`src/rtl/alu_exec.sv`:
```
// rtl/alu_exec.sv - registered ALU with valid/ready handshake and bit-serial shifter
`timescale 1ns/1ps

module alu_exec #(
    parameter int XLEN = 32
) (
    input  logic            clk,
    input  logic            rst_n,
    input  logic            in_valid,
    output logic            in_ready,
    input  logic [3:0]      alu_ctrl,
    input  logic [XLEN-1:0] op_a,
    input  logic [XLEN-1:0] op_b,
    output logic            out_valid,
    input  logic            out_ready,
    output logic [XLEN-1:0] result,
    output logic            zero,
    output logic            busy
);

    localparam logic [3:0] OP_ADD  = 4'b0000;
    localparam logic [3:0] OP_SUB  = 4'b0001;
    localparam logic [3:0] OP_AND  = 4'b0010;
    localparam logic [3:0] OP_OR   = 4'b0011;
    localparam logic [3:0] OP_XOR  = 4'b0100;
    localparam logic [3:0] OP_SLL  = 4'b0101;
    localparam logic [3:0] OP_SRL  = 4'b0110;
    localparam logic [3:0] OP_SRA  = 4'b0111;
    localparam logic [3:0] OP_SLT  = 4'b1000;
    localparam logic [3:0] OP_SLTU = 4'b1001;

    typedef enum logic {
        ST_IDLE  = 1'b0,
        ST_SHIFT = 1'b1
    } state_t;

    typedef enum logic [1:0] {
        SH_LEFT  = 2'b00,
        SH_LOGIC = 2'b01,
        SH_ARITH = 2'b10
    } shift_t;

    state_t          state_q,     state_d;
    shift_t          shop_q,      shop_d;
    logic [XLEN-1:0] shreg_q,     shreg_d;
    logic [4:0]      cnt_q,       cnt_d;
    logic            fill_q,      fill_d;
    logic [XLEN-1:0] result_q,    result_d;
    logic            zero_q,      zero_d;
    logic            out_valid_q, out_valid_d;

    logic            accept;
    logic            is_shift;
    logic [4:0]      shamt;
    logic [XLEN-1:0] comb_res;
    logic [XLEN-1:0] step_res;
    logic            slt_bit;
    logic            sltu_bit;

    assign shamt     = op_b[4:0];
    assign in_ready  = (state_q == ST_IDLE) && (!out_valid_q || out_ready);
    assign accept    = in_valid && in_ready;
    assign out_valid = out_valid_q;
    assign result    = result_q;
    assign zero      = zero_q;
    assign busy      = (state_q == ST_SHIFT);

    assign slt_bit   = ($signed(op_a) < $signed(op_b));
    assign sltu_bit  = (op_a < op_b);

    // Single-cycle results; shifts only reach here with shamt == 0 (pass op_a).
    always_comb begin
        comb_res = op_a + op_b;
        is_shift = 1'b0;
        case (alu_ctrl)
            OP_ADD:  comb_res = op_a + op_b;
            OP_SUB:  comb_res = op_a - op_b;
            OP_AND:  comb_res = op_a & op_b;
            OP_OR:   comb_res = op_a | op_b;
            OP_XOR:  comb_res = op_a ^ op_b;
            OP_SLL,
            OP_SRL,
            OP_SRA: begin
                comb_res = op_a;
                is_shift = 1'b1;
            end
            OP_SLT:  comb_res = {{(XLEN-1){1'b0}}, slt_bit};
            OP_SLTU: comb_res = {{(XLEN-1){1'b0}}, sltu_bit};
            default: comb_res = op_a + op_b;
        endcase
    end

    // One-bit shift step of the serial shift register; SRA fills with the captured sign.
    always_comb begin
        step_res = {shreg_q[XLEN-2:0], 1'b0};
        case (shop_q)
            SH_LEFT:  step_res = {shreg_q[XLEN-2:0], 1'b0};
            SH_LOGIC: step_res = {1'b0, shreg_q[XLEN-1:1]};
            SH_ARITH: step_res = {fill_q, shreg_q[XLEN-1:1]};
            default:  step_res = {shreg_q[XLEN-2:0], 1'b0};
        endcase
    end

    // Next-state and datapath updates: accept in IDLE, count down shift steps in SHIFT.
    always_comb begin
        state_d     = state_q;
        shop_d      = shop_q;
        shreg_d     = shreg_q;
        cnt_d       = cnt_q;
        fill_d      = fill_q;
        result_d    = result_q;
        zero_d      = zero_q;
        out_valid_d = out_valid_q;

        if (out_valid_q && out_ready) begin
            out_valid_d = 1'b0;
        end

        case (state_q)
            ST_IDLE: begin
                if (accept) begin
                    if (is_shift && (shamt != 5'd0)) begin
                        state_d = ST_SHIFT;
                        shreg_d = op_a;
                        cnt_d   = shamt;
                        fill_d  = op_a[XLEN-1];
                        case (alu_ctrl)
                            OP_SLL:  shop_d = SH_LEFT;
                            OP_SRL:  shop_d = SH_LOGIC;
                            default: shop_d = SH_ARITH;
                        endcase
                    end else begin
                        result_d    = comb_res;
                        zero_d      = (comb_res == '0);
                        out_valid_d = 1'b1;
                    end
                end
            end
            ST_SHIFT: begin
                shreg_d = step_res;
                cnt_d   = cnt_q - 5'd1;
                if (cnt_q == 5'd1) begin
                    state_d     = ST_IDLE;
                    result_d    = step_res;
                    zero_d      = (step_res == '0);
                    out_valid_d = 1'b1;
                end
            end
            default: begin
                state_d = ST_IDLE;
            end
        endcase
    end

    // State and datapath registers with asynchronous clear.
    always_ff @(posedge clk or negedge rst_n) begin
        if (!rst_n) begin
            state_q     <= ST_IDLE;
            shop_q      <= SH_LEFT;
            shreg_q     <= '0;
            cnt_q       <= '0;
            fill_q      <= 1'b0;
            result_q    <= '0;
            zero_q      <= 1'b0;
            out_valid_q <= 1'b0;
        end else begin
            state_q     <= state_d;
            shop_q      <= shop_d;
            shreg_q     <= shreg_d;
            cnt_q       <= cnt_d;
            fill_q      <= fill_d;
            result_q    <= result_d;
            zero_q      <= zero_d;
            out_valid_q <= out_valid_d;
        end
    end

endmodule
```
`config.mk`:
```
export PLATFORM = ihp-sg13g2
export DESIGN_NAME = alu_exec
export DESIGN_NICKNAME = d
export VERILOG_FILES = /design/src/rtl/alu_exec.sv
export SDC_FILE = /design/constraint.sdc
export NUM_CORES = 1
export LEC_CHECK = 0
export BUFFER_PORTS_ARGS = -buffer_cell sg13g2_buf_2
export CAP_MARGIN = 40
export CORE_ASPECT_RATIO = 1.75
export CORE_UTILIZATION = 56
export DETAILED_ROUTE_END_ITERATION = 6
export GPL_ROUTABILITY_DRIVEN = 1
export PLACE_DENSITY = 0.76
export SLEW_MARGIN = 20
export SYNTH_ARGS = -nofsm -noshare
export SYNTH_HDL_FRONTEND = slang
export SYNTH_SLANG_ARGS = --single-unit
```
`constraint.sdc`:
```
create_clock -name clk -period 3.4 [get_ports clk]
set_input_delay 0.34 -clock clk [delete_from_list [all_inputs] [get_ports clk]]
set_output_delay 0.34 -clock clk [all_outputs]
set_load 0.02 [all_outputs]
```
* Word level (Yosys, flattened, before mapping) *
Cells that the tools add are included.

word-level totals
  register bits after elaboration = 75
  bits in latches = 0
  RAM bits = 0
  ROM bits = 0
  input bits = 72
  output and inout bits = 36
  logic and storage cells = 73
  memories kept = 0

operators by class
  add/subtract/negate cells = 3
  $mul = 0
  div/mod/pow operators = 0
  $lt $le $gt $ge = 2
  equality and inequality tests = 16
  shift-type cells = 0
  multiplexer cells = 27
  bitwise logic cells = 4
  reduce and logical (&&, ||, !) cells = 13

operators with widths
  cell                 count
  $pmux 32 s7          1
  $pmux 32 s2          3
  $mux 32              5
  $logic_not 32->1     2
  $lt 32x32->1         2
  $add 32x32->32       1
  $and 32x32->32       1
  $or 32x32->32        1
  $sub 32x32->32       1
  $xor 32x32->32       1
  $eq 4x3->1 const B   4
  $mux 1               11
  $mux 5               2
  $pmux 5 s2           1
  $eq 4x2->1 const B   2
  $eq 4x4->1 const B   2
  $pmux 1 s2           3
  $reduce_and 3->1     2
  $eq 5x1->1 const B   1
  $reduce_bool 5->1    1
  $sub 5x1->5 const B  1
  $eq 4x1->1 const B   1
  $logic_and 1x1->1    4
  $ne 2x1->1 const B   2
  other kinds (9)      10

* Depth between registers and ports, before layout *
Gate-level depths: netlist of run 1.

  depth after elaboration = 7
  gate-level depth with buffers = 18
  gate-level depth less buffers = 15

* Least setup slack after synthesis of run 1 *
No wires, ideal clock.

  kind = input -> register
  start point = in op_b[0]
  end point = reg zero_q, in the netlist zero
  setup time = 0.117 ns
  data arrival time = 2.520 ns
  data required time = 3.283 ns
  slack = 0.763 ns
  stages = 17
  buffers on the path = 2
  cell sequence = buf_16 -> nor2b_2 -> a221oi_1 -> nand4_1 -> buf_1 -> a21o_1 -> and3_1 -> o21ai_1 -> and4_1 -> nand4_1 -> nor4_1 -> nand4_1 -> nor4_1 -> nand3b_1 -> nor4_2 -> and4_1 -> a21o_1

between the ends
  cells in the longest elaborated chain, start to end = 6
  elaborated cells between the ends (all ways) = 16
  those cells by class = add/sub: 2; order compare: 2; eq/ne: 1; mux: 4; bitwise: 3; reduce/logical: 4

RTL lines
  what                                          line    text
  from (decl)                                   13      input logic [XLEN-1:0] op_b,
  $add 32x32->32, or another cell as far along  76, 89
  $pmux 32 s7                                   75      case (alu_ctrl)
  $logic_not 32->1                              134     zero_d = (comb_res == '0);
  $mux 1                                        122     if (is_shift && (shamt != 5'd0)) begin
  $mux 1                                        121     if (accept) begin
  $pmux 1 s2                                    119     case (state_q)
  to (signal assigned)                          173     zero_q <= zero_d;
  to (decl)                                     49      logic zero_q, zero_d;

Several ways; a longest one is shown, not always the timed one. The select of a mux whose other input is x is not followed.
A chain may end at the register's enable or synchronous reset.

* Worst setup path in the final report of run 1 *
  start point = in op_b[1]
  end point = reg zero_q, in the netlist zero

The elaborated chain is that of the path after synthesis.

==> impl_metrics.toml, run 1 <==
[status]
status = "finished, violations left"
violations = "fanout limit"

[logic_synthesis]
syn_area_sq_um = 16900
ys.flop_type = "dfrbpq_1"
ys_ff_latch = 75
synth_top_area_share_pct = 21.8
muxShareOfSynthArea_pct = 7.32
yosysMostFrequentCell = "o21ai_1"
syn_avg_cell_area_sq_um = 11.8
yosys.area.top_type = "dfrbpq_1"
yosys-top-cells-count = "o21ai_1 (180), nand2_1 (163), nor2_1 (123), a21oi_1 (111), buf_1 (110)"
syn_nets = 1499
synth_comb_area_leader = "simple AND/OR/NAND/NOR gates"
yosysUniqueCellTypes = 36
synth_simple_gate_area_share_pct = 30.2
synth.area.top_cells = "dfrbpq_1 (22%), o21ai_1 (9.7%), mux2_1 (7.3%)"
postSynthCellCount = 1427
ys_warn_count = 1
synth_xor_area_share_pct = 5.51
ys_seq_area_share_pct = 21.8
synth_compound_area_share_pct = 25.7

[routing]
drt-vias-per-instance = 7.24
dr.pass1.iters = 6
dr_total_vias = 11456
wl_metal3_um = 17200
drtIter0Drc = 1192
wl_metal2_um = 22700
drtAntennaViolNets = 0
routed-wl-metal4_um = 6430
wire_per_inst_um = 29.3
routed_wl_um = 46400
drc = 0

[critical_path]
r2r_slack_ns = 1.16
endpoint_kind = "flop"
crit_path_cell_trace = "buf_2 > buf_1 > a21oi_1 > o21ai_1 > and3_1 > or4_2 > nand4_1 > a21oi_2 > o21ai_1 > a221oi_1 > buf_1 > xnor2_1 > a21oi_1 > nand3_1 > or4_1 > nor4_2 > and4_1 > a21o_1"
criticalPathCategory = "input pin to flop"
cp.arrival_ns = 3.31
rr_startpoint = "busy"
cp.required_ns = 3.58
critical_path.top_delay_family = "simple AND/OR/NAND/NOR gates"
crit_path_max_fanout = 8
cp-start-kind = "input pin"
reg2regPathDepth = 11
cp_slowest_cell = "and3_1"
crit_buf_inv = 3
max_stage_delay_ns = 0.27
rr_endpoint = "zero"

[floorplan]
taps = 0
coreArea_sq_um = 29600
dieHeight_um = 265
die_w_um = 166
start_util_pct = 57.0
pin_count = 108
floorplan.rows = 60
die_area_sq_um = 44000

[clock_tree]
cts_root_buffer = "buf_8"
cts_buffers = 17
cts_setup_buffers = 0
ctsHoldBuffers = 0
cts_max_path_buffers = 2
cts_tree = "built"
clkLatencyLatePin_ns = 0.30
clk_pin_slew_ns = 0.03
clkSinkCount = 75
htree_levels = 4
cts.repair.resized = 0

[final_layout]
final_util_pct = 62.7
nNetsFinal = 1651
drive_gt1_share_pct = 9.10
fillers = 1709
diodes = 0
final_cells = 1582
synthToLayoutAreaGrowth_pct = 10.2

[timing]
worst_slew_pin_slew_ns = 0.386
max_freq_mhz = 319
hold_viol_final = 0
grt_setup_unrepaired = "false"
skew_ns = 0.00480
final.setup.worst_slack_ns = 0.265
fin_crit_ns = 3.14
fin_crit_sh_pct = 92.2
slew-limit-headroom_pct = 84.6
drv_slew = 0
drv_fanout = 1
holdWs_ns = 0.240
setup_viol = 0

[placement]
io_buffers = 107
placed_cells = 1558
dp_hpwl_um = 38200
pre_cts_slack_ns = -0.0742
routabilityCongestion = 0.517

[pwr]
p_leak_nw = 771
p_per_area_nw_per_um2 = 270
vdd_drop_max_mv = 6.75
power_mw = 5.02

[worst_hold_path]
hp-class = "input pin to asynchronous set/reset pin"

[global_routing]
grt_max_degree = 17
antenna_found_initial = 0
grt_first_pass_wirelength_um = 69900
grt_overflow = 0
grt_use_total_pct = 13.9
first_global_vias = 10096

[run]
cap_violations = 0
## cell usage in the layout, fill, tap and decap left out, types with 2 or more instances in the layout
master / Yosys / routed
a21o_1: 29 / 29
a21oi_1: 111 / 111
a21oi_2: 3 / 3
a221oi_1: 40 / 40
a22oi_1: 65 / 65
and2_1: 22 / 22
and3_1: 12 / 12
and4_1: 5 / 5
buf_1: 110 / 162
buf_16: 2 / 16
buf_2: 22 / 114
dfrbpq_1: 75 / 75
inv_1: 57 / 62
mux2_1: 68 / 68
nand2_1: 163 / 163
nand2b_1: 35 / 35
nand3_1: 40 / 40
nand3b_1: 7 / 7
nand4_1: 19 / 19
nor2_1: 123 / 123
nor2b_1: 48 / 48
nor2b_2: 4 / 4
nor3_1: 50 / 50
nor4_1: 20 / 20
nor4_2: 2 / 2
o21ai_1: 180 / 180
or2_1: 33 / 33
or3_1: 2 / 2
or4_1: 3 / 3
xnor2_1: 42 / 42
xor2_1: 22 / 22
## sequential cells by signal, summed over array words and instances, names as in the netlist
register and count:
result 32, shreg_q 32, cnt_q 5, shop_q 2, busy 1, fill_q 1, out_valid 1, zero 1
## cell families (layout without fill, tap and decap cells)
logic type / after synthesis / after routing
DFF: 75 / 75
buffers and inverters: 201 / 356
and+or+nand+nor: 591 / 591
AOI/OAI and AO/OA: 428 / 428
xor gates and xnor gates: 64 / 64
muxes: 68 / 68
## layout make-up
class | instances | area (sq um) | share of cell area (%)
Sequential cell | 75 | 3670 | 19.8
Timing Repair Buffer | 277 | 2220 | 12.0
Clock inverter | 5 | 27.2 | 0.146
Clock buffer | 17 | 749 | 4.03
Multi-Input combinational cell | 1151 | 11600 | 62.4
Inverter | 57 | 310 | 1.67
## worst max-delay path by stage
stage               cells after the start  endpoint     from  slack, ns
floorplan                              17      zero  op_b[0]       0.76
global placement                       17      zero  op_b[0]    -0.0002
detailed placement                     17      zero  op_b[0]      -0.07
CTS                                    17      zero  op_b[0]       0.24
global route                           18      zero  op_b[1]       0.06
finish                                 18      zero  op_b[1]       0.26
## metal layers
layer / part of all wire, % / track usage, % / vias up
Metal5: 0.18 / 0 / -
Metal4: 14 / 1.63 / 20
Metal3: 37 / 17.6 / 849
Metal2: 49 / 39.5 / 5230
Metal1: - / - / 5357
## where the power goes
group | switching (mW) | internal, mW
clock | 0.314 | 0.708
sequential | 0.183 | 1.73
combinational | 1.19 | 0.888
total | 1.69 | 3.33
## through the flow
stage	TNS [ns]	cell area [sq um]
finish	0	18600
floorplan	0	16900
global route	0	18600
global placement	-0.000177	17800
CTS	0	18600
detailed placement	-0.0742	17800
Note: power is estimated with default switching activity, not from simulation.
==> run 2, diff against run 1 <==
==> constraint.sdc (replaced) <==
create_clock -name clk -period 3.6 [get_ports clk]
set_input_delay 0.36 -clock clk [delete_from_list [all_inputs] [get_ports clk]]
set_output_delay 0.36 -clock clk [all_outputs]
set_load 0.02 [all_outputs]
==> run 2 against run 1 <==
  * The flow still finishes with violations (fanout limit)
  * Utilization decreased by 0.43 points
  * Critical path depth fell by 1
  * Count of clock-buffer cells in the layout stayed put
  * Worst setup slack improved by 0.18 ns
  * Register-to-register slack gained 0.12 ns
  * Die area unchanged
  * Critical path type unchanged
  * Critical endpoint unchanged
==> impl_metrics.toml, run 2 (synthesized netlist as in run 1, its figures left out) <==
[status]
status = "finished, violations left"
violations = "fanout limit"

[critical_path]
max_stage_delay_ns = 0.47
critical_path.top_delay_family = "simple AND/OR/NAND/NOR gates"
crit_path_max_fanout = 8
rr_startpoint = "busy"
endpoint = "zero"
critPathLaunch = "op_b[1]"
cp.required_ns = 3.79
crit_path_cell_trace = "buf_2 > buf_1 > a21oi_1 > o21ai_1 > and3_1 > or4_2 > nand4_1 > a21oi_2 > o21ai_1 > a221oi_1 > xnor2_1 > a21oi_1 > nand3_1 > or4_1 > nor4_2 > and4_1 > a21o_1"
cp-start-kind = "input pin"
crit_buf_inv = 2
worstSetupPathDepth = 17
criticalPathCategory = "input pin to flop"
cp_slowest_cell = "a221oi_1"
reg2regPathDepth = 11
cp.arrival_ns = 3.35
r2r_slack_ns = 1.28
rr_endpoint = "zero"
endpoint_kind = "flop"

[clock_tree]
cts_root_buffer = "buf_8"
cts_max_path_buffers = 2
cts_buffers = 17
clkLatencyLatePin_ns = 0.30
htree_levels = 4
cts_setup_buffers = 0
cts_tree = "built"
cts.repair.resized = 0
ctsHoldBuffers = 0
clkSinkCount = 75
clk_pin_slew_ns = 0.03

[global_routing]
grt_overflow = 0
first_global_vias = 10008
use_metal3_pct = 16.9
grt.metal2_usage_pct = 38.9
grt_max_degree = 17
gr-usage-metal4_pct = 1.89
grt_first_pass_wirelength_um = 69000
grt-busiest-layer = "Metal2"
grt_use_total_pct = 13.7
antenna_found_initial = 0

[timing]
drv_fanout = 1
hold_viol_final = 0
max_freq_mhz = 316
fin_crit_sh_pct = 87.8
skew_ns = 0.0200
fin_crit_ns = 3.16
slew-limit-headroom_pct = 79.6
grt_setup_unrepaired = "false"
tns_ns = 0
setup_viol = 0
drv_slew = 0
worst_slew_pin_slew_ns = 0.511

[pwr]
p_per_area_nw_per_um2 = 255
p_leak_nw = 779
vdd_drop_max_mv = 23.2

[worst_hold_path]
hp-class = "input pin to asynchronous set/reset pin"

[placement]
placed_cells = 1544
routabilityCongestion = 0.523
io_buffers = 107
dp_hpwl_um = 37600

[floorplan]
die_w_um = 166
pin_count = 108
coreArea_sq_um = 29600
floorplan.rows = 60
taps = 0
die_area_sq_um = 44000
start_util_pct = 57.0
dieHeight_um = 265

[final_layout]
fillers = 1716
layout_common_cells = "o21ai_1 (180), nand2_1 (163), buf_1 (149)"
synthToLayoutAreaGrowth_pct = 9.40
final_common_cell = "o21ai_1"
drive_gt1_share_pct = 9.00
final_cells = 1566
nNetsFinal = 1635
diodes = 0

[routing]
dr_total_vias = 11284
wire_per_inst_um = 28.9
drt-vias-per-instance = 7.21
routed_wl_um = 45200
drtIter0Drc = 1125
drc = 0
wl_metal3_um = 16700
drtAntennaViolNets = 0
routed-wl-metal4_um = 6260
wl_metal2_um = 22200
dr.pass1.iters = 5

[run]
cap_violations = 0
run 2: worst min-delay path by stage:
| stage | startpoint | end | cells past startpoint |
|---|---|---|---|
| 2_1_floorplan | shreg_q[2] | shreg_q[2] | 2 |
| 3_3_place_gp | result[8] | result[8] | 2 |
| 3_5_place_dp | result[8] | result[8] | 2 |
| 5_1_grt | rst_n | result[29] | 1 |
| 6_report | rst_n | result[29] | 1 |
| 4_1_cts | rst_n | result[29] | 1 |
run 2: power breakdown:
group | internal [mW] | switching (mW) | total [mW]
registers | 1.64 | 0.176 | 1.81
logic | 0.831 | 1.11 | 1.95
clock network | 0.668 | 0.282 | 0.951
total | 3.14 | 1.57 | 4.71
run 2: worst reg2reg max path: stages, from the launching register on:
cell	delay (ns)
dfrbpq_1	0.25
nor3_1	0.20
and3_1	0.19
and4_1	0.19
nand4_1	0.12
nor4_1	0.18
nand4_1	0.17
nor4_1	0.20
nand3b_1	0.22
nor4_2	0.19
and4_1	0.19
a21o_1	0.10
run 2: routing by layer:
metal | vias to the layer above | part of all wire [%]
Metal1 | 5317 | -
Metal2 | 5123 | 49
Metal3 | 834 | 37
Metal4 | 10 | 14
Metal5 | - | 0.14
run 2: metrics by stage:
stage                     hold slack (ns)  util, %  setup WS [ns]  instance area (sq um)  power (mW)
after floorplan                     0.276        -          0.943                  16900        3.13
after global placement              0.276     59.7          0.310                  17700        3.71
after detailed placement            0.279     59.7          0.203                  17700        3.73
after CTS                           0.211     62.3          0.530                  18500        4.70
after global routing                0.199     62.3          0.330                  18500        4.95
final                               0.231     62.3          0.440                  18500        4.71
run 2: area by class of cell:
class	count	area (sq um)	share of cell area [%]
Inverter	57	310	1.68
Timing Repair Buffer	261	2100	11.4
Multi-Input combinational cell	1151	11600	62.8
Sequential cell	75	3670	19.9
Clock buffer	17	749	4.06
Clock inverter	5	27.2	0.148
==> run 3, diff against run 2 <==
--- a/config.mk
+++ b/config.mk
@@ -5,13 +5,15 @@
 export SDC_FILE = /design/constraint.sdc
 export NUM_CORES = 1
 export LEC_CHECK = 0
+export ABC_AREA = 1
 export BUFFER_PORTS_ARGS = -buffer_cell sg13g2_buf_2
 export CAP_MARGIN = 40
 export CORE_ASPECT_RATIO = 1.75
-export CORE_UTILIZATION = 56
+export CORE_UTILIZATION = 55
 export DETAILED_ROUTE_END_ITERATION = 6
 export GPL_ROUTABILITY_DRIVEN = 1
-export PLACE_DENSITY = 0.76
+export HOLD_SLACK_MARGIN = 0.08
+export PLACE_DENSITY = 0.79
 export SLEW_MARGIN = 20
 export SYNTH_ARGS = -nofsm -noshare
 export SYNTH_HDL_FRONTEND = slang
==> constraint.sdc (replaced) <==
create_clock -name clk -period 2.8 [get_ports clk]
set_input_delay 0.28 -clock clk [delete_from_list [all_inputs] [get_ports clk]]
set_output_delay 0.28 -clock clk [all_outputs]
set_load 0.02 [all_outputs]
==> run 3 against run 2 <==
  * The run still ends with fanout limit unresolved
  * Largest cell class unchanged
  * Cell area is 6.5% lower
  * Cell count is 3.4% higher
  * Worst hold slack worse by 0.018 ns
  * First-iteration DRC count is 4.7% higher
  * Sequential share of layout area is 1.4 points higher
  * Largest power group unchanged
  * Critical path depth is 13 higher
  * Worst setup slack worse by 0.33 ns
  * Power is 29% higher
==> impl_metrics.toml, run 3 <==
[status]
status = "finished, violations left"
violations = "fanout limit"

[worst_hold_path]
min_path_cells = 3
hp-class = "input pin to flop"

[global_routing]
grt_first_pass_wirelength_um = 58800
grt_use_total_pct = 12.9
grt_max_degree = 17
antenna_found_initial = 0
grt_overflow = 0
first_global_vias = 9078

[final_layout]
fillers = 1424
register_area_sq_um = 3670
final_cells = 1619
synthToLayoutAreaGrowth_pct = 19.1
diodes = 0
multiInputGateArea_sq_um = 9280
nNetsFinal = 1688
layout_common_cells = "nand2_1 (209), nor2_1 (195), inv_1 (185)"
final_common_cell = "nand2_1"
drive_gt1_share_pct = 17.7

[clock_tree]
clkLatencyLatePin_ns = 0.30
cts_root_buffer = "buf_8"
clkSinkCount = 75
ctsHoldBuffers = 0
cts_max_path_buffers = 2
clk_pin_slew_ns = 0.03
cts_buffers = 17
cts_tree = "built"
htree_levels = 4

[routing]
wire_per_inst_um = 23.6
drt-vias-per-instance = 6.28
wl_metal3_um = 13800
routed-wl-metal4_um = 5430
dr.pass1.iters = 4
drtIter0Drc = 1178
routed_wl_um = 38100
dr_total_vias = 10166
drc = 0
wl_metal2_um = 18900
drtAntennaViolNets = 0

[floorplan]
die_w_um = 158
dieHeight_um = 250
floorplan.rows = 56
taps = 0
coreArea_sq_um = 25900
die_area_sq_um = 39400
start_util_pct = 55.9
pin_count = 108

[critical_path]
crit_path_max_fanout = 5
cp.required_ns = 2.98
criticalPathCategory = "input pin to flop"
endpoint_kind = "flop"
cp_slowest_cell = "nand3_1"
max_stage_delay_ns = 0.18
cp_common_cell = "nor2_2"
reg2regPathDepth = 25
cp-start-kind = "input pin"
cp.arrival_ns = 2.87

[timing]
holdWs_ns = 0.213
fin_crit_ns = 2.69
setup_viol = 0
hold_viol_final = 0
skew_ns = 0.0110
drv_slew = 0
drv_fanout = 1
worst_slew_pin_slew_ns = 0.364
fin_crit_sh_pct = 96.2
slew-limit-headroom_pct = 85.5
max_freq_mhz = 371

[logic_synthesis]
syn_avg_cell_area_sq_um = 10.6
syn_nets = 1436
synth_simple_gate_area_share_pct = 38.4
synth_comb_area_leader = "simple AND/OR/NAND/NOR gates"
ys_ff_latch = 75
ys.flop_type = "dfrbpq_1"
yosys.area.top_type = "dfrbpq_1"
muxShareOfSynthArea_pct = 0
postSynthCellCount = 1364
ys_seq_area_share_pct = 25.4
yosysMostFrequentCell = "nand2_1"
yosysUniqueCellTypes = 32
synth_compound_area_share_pct = 23.9
synth_top_area_share_pct = 25.4
ys_warn_count = 1
synth_xor_area_share_pct = 1.30
syn_area_sq_um = 14500
synth.area.top_cells = "dfrbpq_1 (25%), nand2_1 (11%), nor2_1 (10%)"
yosys-top-cells-count = "nand2_1 (214), nor2_1 (205), inv_1 (183), o21ai_1 (148), a21oi_1 (140)"

[placement]
placed_cells = 1583
routabilityCongestion = 0.512
io_buffers = 107
dp_hpwl_um = 31300

[run]
cap_violations = 0

[pwr]
p_per_area_nw_per_um2 = 353
vdd_drop_max_mv = 4.55
p_leak_nw = 631
## run 3: kinds of logic after synthesis
| group | Yosys count |
|---|---|
| AND/OR/NAND/NOR | 665 |
| flip-flops | 75 |
| AO/OA/AOI/OAI | 358 |
| XOR/XNOR | 13 |
| buffers and inverters | 253 |
## run 3: layout make-up
cell class	count	share of cell area (%)
clock inverters	5	0.158
multi-input cells	1036	53.8
repair buffers	292	14.1
flip-flops and latches	75	21.3
inverters	194	6.33
clock buffers	17	4.34
## run 3: stage by stage
step           cell area [sq um]  power [mW]  util, %  setup TNS (ns)  setup WS, ns
5_1_grt                    17200        6.45     66.6         -0.0304       -0.0304
3_5_place_dp               16200        4.79     62.6          -0.141        -0.141
4_1_cts                    17000        6.06     65.6               0         0.142
6_report                   17200        6.09     66.6               0         0.107
3_3_place_gp               16200        4.74     62.6         -0.0971       -0.0971
2_1_floorplan              14500        3.94        -               0         0.380
## run 3: repair_timing
action,CTS,global route
endpoints found under the setup margin,0,1
hold endpoints to repair,0,0
resized for setup,0,30
setup buffers,0,14
## run 3: final timing paths
check / start / endpoint / slack, ns
min: out_ready / out_valid / 0.21
min reg2reg: result[8] / result[8] / 0.28
max: op_b[1] / zero / 0.11
min in group asynchronous: rst_n / cnt_q[2] / 0.25
max in group asynchronous: rst_n / shreg_q[18] / 1.79
max reg2reg: busy / zero / 0.26
## run 3: power by group
group / internal [mW] / total, mW / switching, mW
Combinational: 0.846 / 2.48 / 1.64
Clock: 0.859 / 1.24 / 0.377
Sequential: 2.19 / 2.37 / 0.172
## run 3: per-layer routing
metal | vias up | track usage [%] | share of wire [%]
Metal5 | - | 0 | 0.10
Metal4 | 3 | 2.12 | 14
Metal3 | 692 | 16.3 | 36
Metal2 | 4475 | 35.3 | 50
Metal1 | 4996 | - | -
## run 3: critical path, delay by kind of cell
kind	cells	cell delay [ns]
simple gates	26	2.18
buf+inv	2	0.17
compound gates	1	0.15
xor+xnor	1	0.09
